**src/rtl/cla_pipe_adder_if.sv**
```systemverilog
// Operand/result bundle for cla_pipe_adder: valid/ready request side and valid/ready result side.
// Latency: none (wires only).
// Backpressure: out_ready from the consumer; in_ready back to the producer.
// Ports: in_valid/in_ready/a/b/cin/sub (request), out_valid/out_ready/sum/cout/ovf (result).
interface cla_pipe_adder_if #(
  parameter int WIDTH = 16
) ();
  logic             in_valid;
  logic             in_ready;
  logic [WIDTH-1:0] a;
  logic [WIDTH-1:0] b;
  logic             cin;
  logic             sub;
  logic             out_valid;
  logic             out_ready;
  logic [WIDTH-1:0] sum;
  logic             cout;
  logic             ovf;

  // master: operand producer and result consumer
  modport master (
    output in_valid, a, b, cin, sub, out_ready,
    input  in_ready, out_valid, sum, cout, ovf
  );

  // slave: the adder itself
  modport slave (
    input  in_valid, a, b, cin, sub, out_ready,
    output in_ready, out_valid, sum, cout, ovf
  );
endinterface

```
**src/rtl/cla_pipe_adder.sv**
```systemverilog
// Pipelined carry-lookahead adder/subtractor, one GROUP-bit lookahead group per stage.
// Latency: STAGES = WIDTH/GROUP register stages (counting the accepting edge), one op/cycle.
// Backpressure: whole pipe holds when out_valid && !out_ready; in_ready = !out_valid || out_ready.
// Ports: clk, reset (sync, active-high); bus (slave modport of cla_pipe_adder_if):
//   in_valid/in_ready/a/b/cin/sub in, out_valid/out_ready/sum/cout/ovf out.
module cla_pipe_adder #(
  parameter int WIDTH = 16,
  parameter int GROUP = 4
) (
  input logic             clk,
  input logic             reset,
  cla_pipe_adder_if.slave bus
);
  localparam int STAGES = WIDTH / GROUP;
  localparam int LAST   = STAGES - 1;
  localparam int MSB    = WIDTH - 1;

  generate
    if (GROUP < 1 || GROUP > WIDTH || (WIDTH % GROUP) != 0) begin : g_bad_cfg
      $error("cla_pipe_adder: WIDTH (%0d) must be a multiple of GROUP (%0d), 1 <= GROUP <= WIDTH",
             WIDTH, GROUP);
    end
  endgenerate

  // Per-stage registers. r_b holds the already-conditioned operand B' (b or ~b),
  // r_s accumulates resolved sum bits, r_c is the carry out of the last resolved group.
  logic             r_vld [STAGES];
  logic [WIDTH-1:0] r_a   [STAGES];
  logic [WIDTH-1:0] r_b   [STAGES];
  logic [WIDTH-1:0] r_s   [STAGES];
  logic             r_c   [STAGES];
  logic             r_ovf;

  logic             w_vld_nxt [STAGES];
  logic [WIDTH-1:0] w_a_nxt   [STAGES];
  logic [WIDTH-1:0] w_b_nxt   [STAGES];
  logic [WIDTH-1:0] w_s_nxt   [STAGES];
  logic             w_c_nxt   [STAGES];
  logic             w_ovf_nxt;
  logic             w_adv;

  // One lookahead group: returns {carry_out, sum}. Every carry is built as a flat
  // sum of products g_j & p_{j+1..i} plus p_{0..i} & c0, so nothing ripples inside a group.
  function automatic logic [GROUP:0] f_cla(input logic [GROUP-1:0] ga,
                                           input logic [GROUP-1:0] gb,
                                           input logic             c0);
    logic [GROUP-1:0] p;
    logic [GROUP-1:0] g;
    logic [GROUP:0]   c;
    logic             t;
    p    = ga ^ gb;
    g    = ga & gb;
    c    = '0;
    c[0] = c0;
    for (int i = 0; i < GROUP; i++) begin
      t = c0;
      for (int j = 0; j <= i; j++) t = t & p[j];
      c[i+1] = t;
      for (int j = 0; j <= i; j++) begin
        t = g[j];
        for (int m = j + 1; m <= i; m++) t = t & p[m];
        c[i+1] = c[i+1] | t;
      end
    end
    return {c[GROUP], p ^ c[GROUP-1:0]};
  endfunction

  // The whole pipe advances together; a full output register that is not being
  // taken is the only thing that can stall it.
  assign w_adv        = !r_vld[LAST] || bus.out_ready;
  assign bus.in_ready = w_adv;
  assign bus.out_valid = r_vld[LAST];
  assign bus.sum      = r_s[LAST];
  assign bus.cout     = r_c[LAST];
  assign bus.ovf      = r_ovf;

  always_comb begin
    logic [WIDTH-1:0] w_a;
    logic [WIDTH-1:0] w_b;
    logic [WIDTH-1:0] w_s;
    logic             w_c;
    logic             w_v;
    logic [GROUP:0]   w_r;
    int               w_p;
    w_a = '0;
    w_b = '0;
    w_s = '0;
    w_c = 1'b0;
    w_v = 1'b0;
    w_r = '0;
    w_p = 0;
    for (int k = 0; k < STAGES; k++) begin
      w_p = (k == 0) ? 0 : k - 1;
      if (k == 0) begin
        // Stage 0 conditions the operands: subtract is A + ~B + 1, cin ignored.
        w_v = bus.in_valid;
        w_a = bus.a;
        w_b = bus.sub ? ~bus.b : bus.b;
        w_s = '0;
        w_c = bus.sub ? 1'b1 : bus.cin;
      end else begin
        w_v = r_vld[w_p];
        w_a = r_a[w_p];
        w_b = r_b[w_p];
        w_s = r_s[w_p];
        w_c = r_c[w_p];
      end
      w_r = f_cla(w_a[k*GROUP +: GROUP], w_b[k*GROUP +: GROUP], w_c);
      w_s[k*GROUP +: GROUP] = w_r[GROUP-1:0];
      w_vld_nxt[k] = w_v;
      w_a_nxt[k]   = w_a;
      w_b_nxt[k]   = w_b;
      w_s_nxt[k]   = w_s;
      w_c_nxt[k]   = w_r[GROUP];
    end
    // Signed overflow: like-signed operands (after conditioning) giving an unlike-signed sum.
    w_ovf_nxt = (w_a_nxt[LAST][MSB] == w_b_nxt[LAST][MSB]) &&
                (w_s_nxt[LAST][MSB] != w_a_nxt[LAST][MSB]);
  end

  always_ff @(posedge clk) begin
    if (reset) begin
      for (int k = 0; k < STAGES; k++) begin
        r_vld[k] <= 1'b0;
        r_a[k]   <= '0;
        r_b[k]   <= '0;
        r_s[k]   <= '0;
        r_c[k]   <= 1'b0;
      end
      r_ovf <= 1'b0;
    end else if (w_adv) begin
      for (int k = 0; k < STAGES; k++) begin
        r_vld[k] <= w_vld_nxt[k];
        r_a[k]   <= w_a_nxt[k];
        r_b[k]   <= w_b_nxt[k];
        r_s[k]   <= w_s_nxt[k];
        r_c[k]   <= w_c_nxt[k];
      end
      r_ovf <= w_ovf_nxt;
    end
  end
endmodule

```
**src/flat_wrapper.sv**
```systemverilog
// flat-port wrapper written by rule: the top's interface ports become plain ports
module cla_pipe_adder_flat 
#(
  parameter int WIDTH = 16,
  parameter int GROUP = 4
)
  (clk, reset, bus_in_valid, bus_a, bus_b, bus_cin, bus_sub, bus_out_ready, bus_in_ready, bus_out_valid, bus_sum, bus_cout, bus_ovf);
  cla_pipe_adder_if #(.WIDTH(WIDTH)) bus_i ();
  input logic clk;
  input logic reset;
  input wire logic [$bits(bus_i.in_valid)-1:0] bus_in_valid;
  input wire logic [$bits(bus_i.a)-1:0] bus_a;
  input wire logic [$bits(bus_i.b)-1:0] bus_b;
  input wire logic [$bits(bus_i.cin)-1:0] bus_cin;
  input wire logic [$bits(bus_i.sub)-1:0] bus_sub;
  input wire logic [$bits(bus_i.out_ready)-1:0] bus_out_ready;
  output wire logic [$bits(bus_i.in_ready)-1:0] bus_in_ready;
  output wire logic [$bits(bus_i.out_valid)-1:0] bus_out_valid;
  output wire logic [$bits(bus_i.sum)-1:0] bus_sum;
  output wire logic [$bits(bus_i.cout)-1:0] bus_cout;
  output wire logic [$bits(bus_i.ovf)-1:0] bus_ovf;
  assign bus_i.in_valid = bus_in_valid;
  assign bus_i.a = bus_a;
  assign bus_i.b = bus_b;
  assign bus_i.cin = bus_cin;
  assign bus_i.sub = bus_sub;
  assign bus_i.out_ready = bus_out_ready;
  assign bus_in_ready = bus_i.in_ready;
  assign bus_out_valid = bus_i.out_valid;
  assign bus_sum = bus_i.sum;
  assign bus_cout = bus_i.cout;
  assign bus_ovf = bus_i.ovf;
  cla_pipe_adder #(.WIDTH(WIDTH), .GROUP(GROUP)) u_core (.clk(clk), .reset(reset), .bus(bus_i));
endmodule
```
**config.mk**
```make
export PLATFORM = ihp-sg13g2
export DESIGN_NAME = cla_pipe_adder_flat
export DESIGN_NICKNAME = d
export VERILOG_FILES = /design/src/rtl/cla_pipe_adder_if.sv /design/src/rtl/cla_pipe_adder.sv /design/src/flat_wrapper.sv
export SDC_FILE = /design/constraint.sdc
export NUM_CORES = 1
export LEC_CHECK = 0
export BUFFER_PORTS_ARGS = -buffer_cell sg13g2_buf_2
export CAP_MARGIN = 20
export CELL_PAD_IN_SITES_DETAIL_PLACEMENT = 0
export CELL_PAD_IN_SITES_GLOBAL_PLACEMENT = 1
export CORE_UTILIZATION = 30
export DETAILED_ROUTE_END_ITERATION = 8
export GPL_ROUTABILITY_DRIVEN = 0
export GPL_TIMING_DRIVEN = 0
export PLACE_DENSITY = 0.56
export REMOVE_ABC_BUFFERS = 1
export SLEW_MARGIN = 40
export SYNTH_ARGS = -nofsm -noshare
export SYNTH_HDL_FRONTEND = slang
export SYNTH_SLANG_ARGS = --single-unit
```
**constraint.sdc**
```tcl
create_clock -name clk -period 0.95 [get_ports clk]
set_input_delay 0.095 -clock clk [delete_from_list [all_inputs] [get_ports clk]]
set_output_delay 0.095 -clock clk [all_outputs]
set_load 0.005 [all_outputs]
```
==> results.yml <==
outcome:
  status: "finished with violations"
  violations: "fanout limit, setup timing"
critical_path:
  timing.reg2reg.setup_slack_ns: -0.26
  crit_path_max_fanout: 4
  startpoint_type: "register"
  cp_cell_sequence: "nor2b_2, buf_8, buf_16, buf_16, inv_8, buf_16, buf_16, buf_1, buf_16, buf_2, nor2_1, nor3_1"
  critPathSlowestCell: "dfrbpq_1"
  worstSetupPathType: "register to register"
  crit_path_frequent_cell: "buf_16"
  cpPeakStageDelay_ns: 0.17
  critPathRequiredTime_ns: 1.11
  worstPathArrival_ns: 1.36
  cp-end-kind: "register"
cells_and_area:
  stdcell_count: 780
  diodes: 0
  syn2layout_area_growth_pct: 38.1
  layout-drive-gt1-share_pct: 18.1
  finalCoreUtilization_pct: 42.6
  nNetsFinal: 805
grt:
  grt_pass1_wl_microns: 27000
  antenna_found_initial: 0
  grt-ovfl-total: 0
  track_usage_pct: 5.60
  grt_max_degree: 17
  grt_pass1_vias: 4238
placed_design:
  place_inst: 716
  portBuffers: 57
  dp_slack_ns: -0.968
  dpl.hpwl_microns: 12200
worst_hold_path:
  hold_class: "primary input to register"
die:
  start_util_pct: 30.9
  die_w_microns: 206
  rows: 44
  core_area_sq_mm: 0.0283
  tapCellCount: 0
  fp.dieH_microns: 206
  ios: 58
  die-area_sq_mm: 0.0423
detailed_routing:
  first_pass_iters: 4
  top_layer: "Metal4"
  route.vias.total: 3905
  wl_metal3_microns: 7250
  viasPerCell: 5.01
  wl_metal4_microns: 73
  drc: 0
  routed_wl_microns: 16400
  drt_iter0_drc: 136
  wl_metal2_microns: 9130
  postRouteAntennaNets: 0
  wl_per_cell_microns: 21.1
power:
  power_density_mw_per_mm2: 865
  vdd_drop_max_uv: 11000
  leakage_nw: 1090
logic_synthesis:
  synth_area_leaders: "dfrbpq_1, nand2_1, a21oi_1"
  yosysMostFrequentCell: "nand2_1"
  synth_top_area_share_pct: 54.3
  synth_cell_types: 29
  yosys_warnings: 1
  postSynthAreaPerCell_sq_um: 16.0
  syn_area_sq_mm: 0.00875
  synth_ff_type: "dfrbpq_1"
  ys_seq_elements: 97
  yosys.area.top_type: "dfrbpq_1"
  ys_top_cells_by_count: "nand2_1, dfrbpq_1, a21oi_1"
  syn_inst: 547
  seq_area_frac_synth_pct: 54.3
timing:
  hold_violations: 0
  finalCriticalPeriod_ns: 1.21
  fin_skew_ns: 0.00418
  worst_slack_ns: -0.257
  rsz0062_at_grt: "yes"
  setup_viol: 89
  worst_pin_slew_ns: 0.225
  fmax_mhz: 829
  drv_slew: 0
  slew_headroom_pct: 91.0
  drv_fanout: 1
  period_share_pct: 127
  worst_hold_slack_ns: 0.0288
cts:
  cts.clk_slew.worst_paths_ns: 0.03
  clk_latency_ns: 0.30
  clk_path_buf_depth: 2
  htreeDepth: 4
  root_buffer: "buf_8"
  clock-sinks: 97
  cts_tree: "done"
  cts_buffers: 17
job:
  maxCapViolCount: 0
==> cells by family after synthesis <==
kind of cell | share of synthesized area, %
xor gates and xnor gates | 6.97
other | 0.0830
AOI/OAI and AO/OA | 12.5
muxes | 0.207
and+or+nand+nor | 21.0
buffers and inverters | 4.87
DFF | 54.3
==> layer usage <==
layer | global-route usage, % | up-vias
Metal3 | 9.09 | 21
Metal5 | 0 | -
Metal2 | 13.8 | 1652
Metal1 | - | 2232
Metal4 | 0 | 0
==> layout by cell type, fill, tap and decap left out, types with 5 or more instances in the layout <==
cell,Yosys,final
nand2_1,153,148
tiehi,1,97
dfrbpq_1,97,93
a21oi_1,89,83
buf_2,8,65
nor2_1,45,43
buf_16,1,30
buf_1,27,29
xnor2_1,27,27
inv_1,12,25
nor3_1,21,20
o21ai_1,18,18
xor2_1,15,15
dlygate4sd3_1,0,14
buf_8,2,13
buf_4,0,9
a21oi_2,0,6
a21o_1,6,6
nand2_2,0,5
==> flip-flops by register name, indices dropped and copies added, names as in the netlist <==
signal,cells
u_core.r_s,40
u_core.r_b,24
u_core.bus.ovf,1
u_core.r_a,24
u_core.r_c,4
u_core.r_vld,4
==> worst paths after layout <==
check	from	end	depth (start not counted)
setup / recovery	u_core.r_vld[0][3]$_DFFE_PP_	u_core.r_b[0][7]$_SDFFCE_PN0P_	12
hold / removal	bus_b[15]	u_core.r_b[0][15]$_SDFFCE_PN0P_	4
setup reg to reg	u_core.r_vld[0][3]$_DFFE_PP_	u_core.r_b[0][7]$_SDFFCE_PN0P_	12
hold reg to reg	u_core.r_s[3][5]$_SDFFCE_PN0P_	u_core.r_s[3][5]$_SDFFCE_PN0P_	2
==> final cells by class <==
class	count	area (sq um)
fill	1762	16300
inverter	12	79.8
multi-input combinational	399	3630
sequential	97	4760
timing repair buffer	143	2080
clock inverter	15	81.6
clock buffer	17	749
tie	97	704
==> report_power, final <==
| group | total (mW) | switching, mW | internal, mW |
|---|---|---|---|
| combinational | 0.665 | 0.332 | 0.333 |
| clock | 3.88 | 1.31 | 2.57 |
| sequential | 5.91 | 0.0920 | 5.82 |
==> repair_timing <==
item,4_1_cts,5_1_grt
setup buffers,18,1
hold endpoints to repair,14,0
resized for setup,117,12
pin swaps,13,5
hold buffers,14,0
endpoints found under the setup margin,98,98
==> critical path, delay by kind of cell (launching register included) <==
kind	cells	cell delay, ns
AND/OR/NAND/NOR	3	0.24
buffers and inverters	9	0.65
flip-flops	1	0.17
==> per-stage QoR <==
| stage | power, mW | TNS, ns | instance area (sq um) |
|---|---|---|---|
| floorplan | 6.28 | -312.74 | 9080 |
| global placement | 6.50 | -642.24 | 9600 |
| detailed placement | 6.52 | -68.88 | 9990 |
| CTS | 10.6 | -12.64 | 12000 |
| global route | 10.8 | -18.81 | 12100 |
| finish | 10.5 | -12.59 | 12100 |
Power figures use the tool's default switching activity.
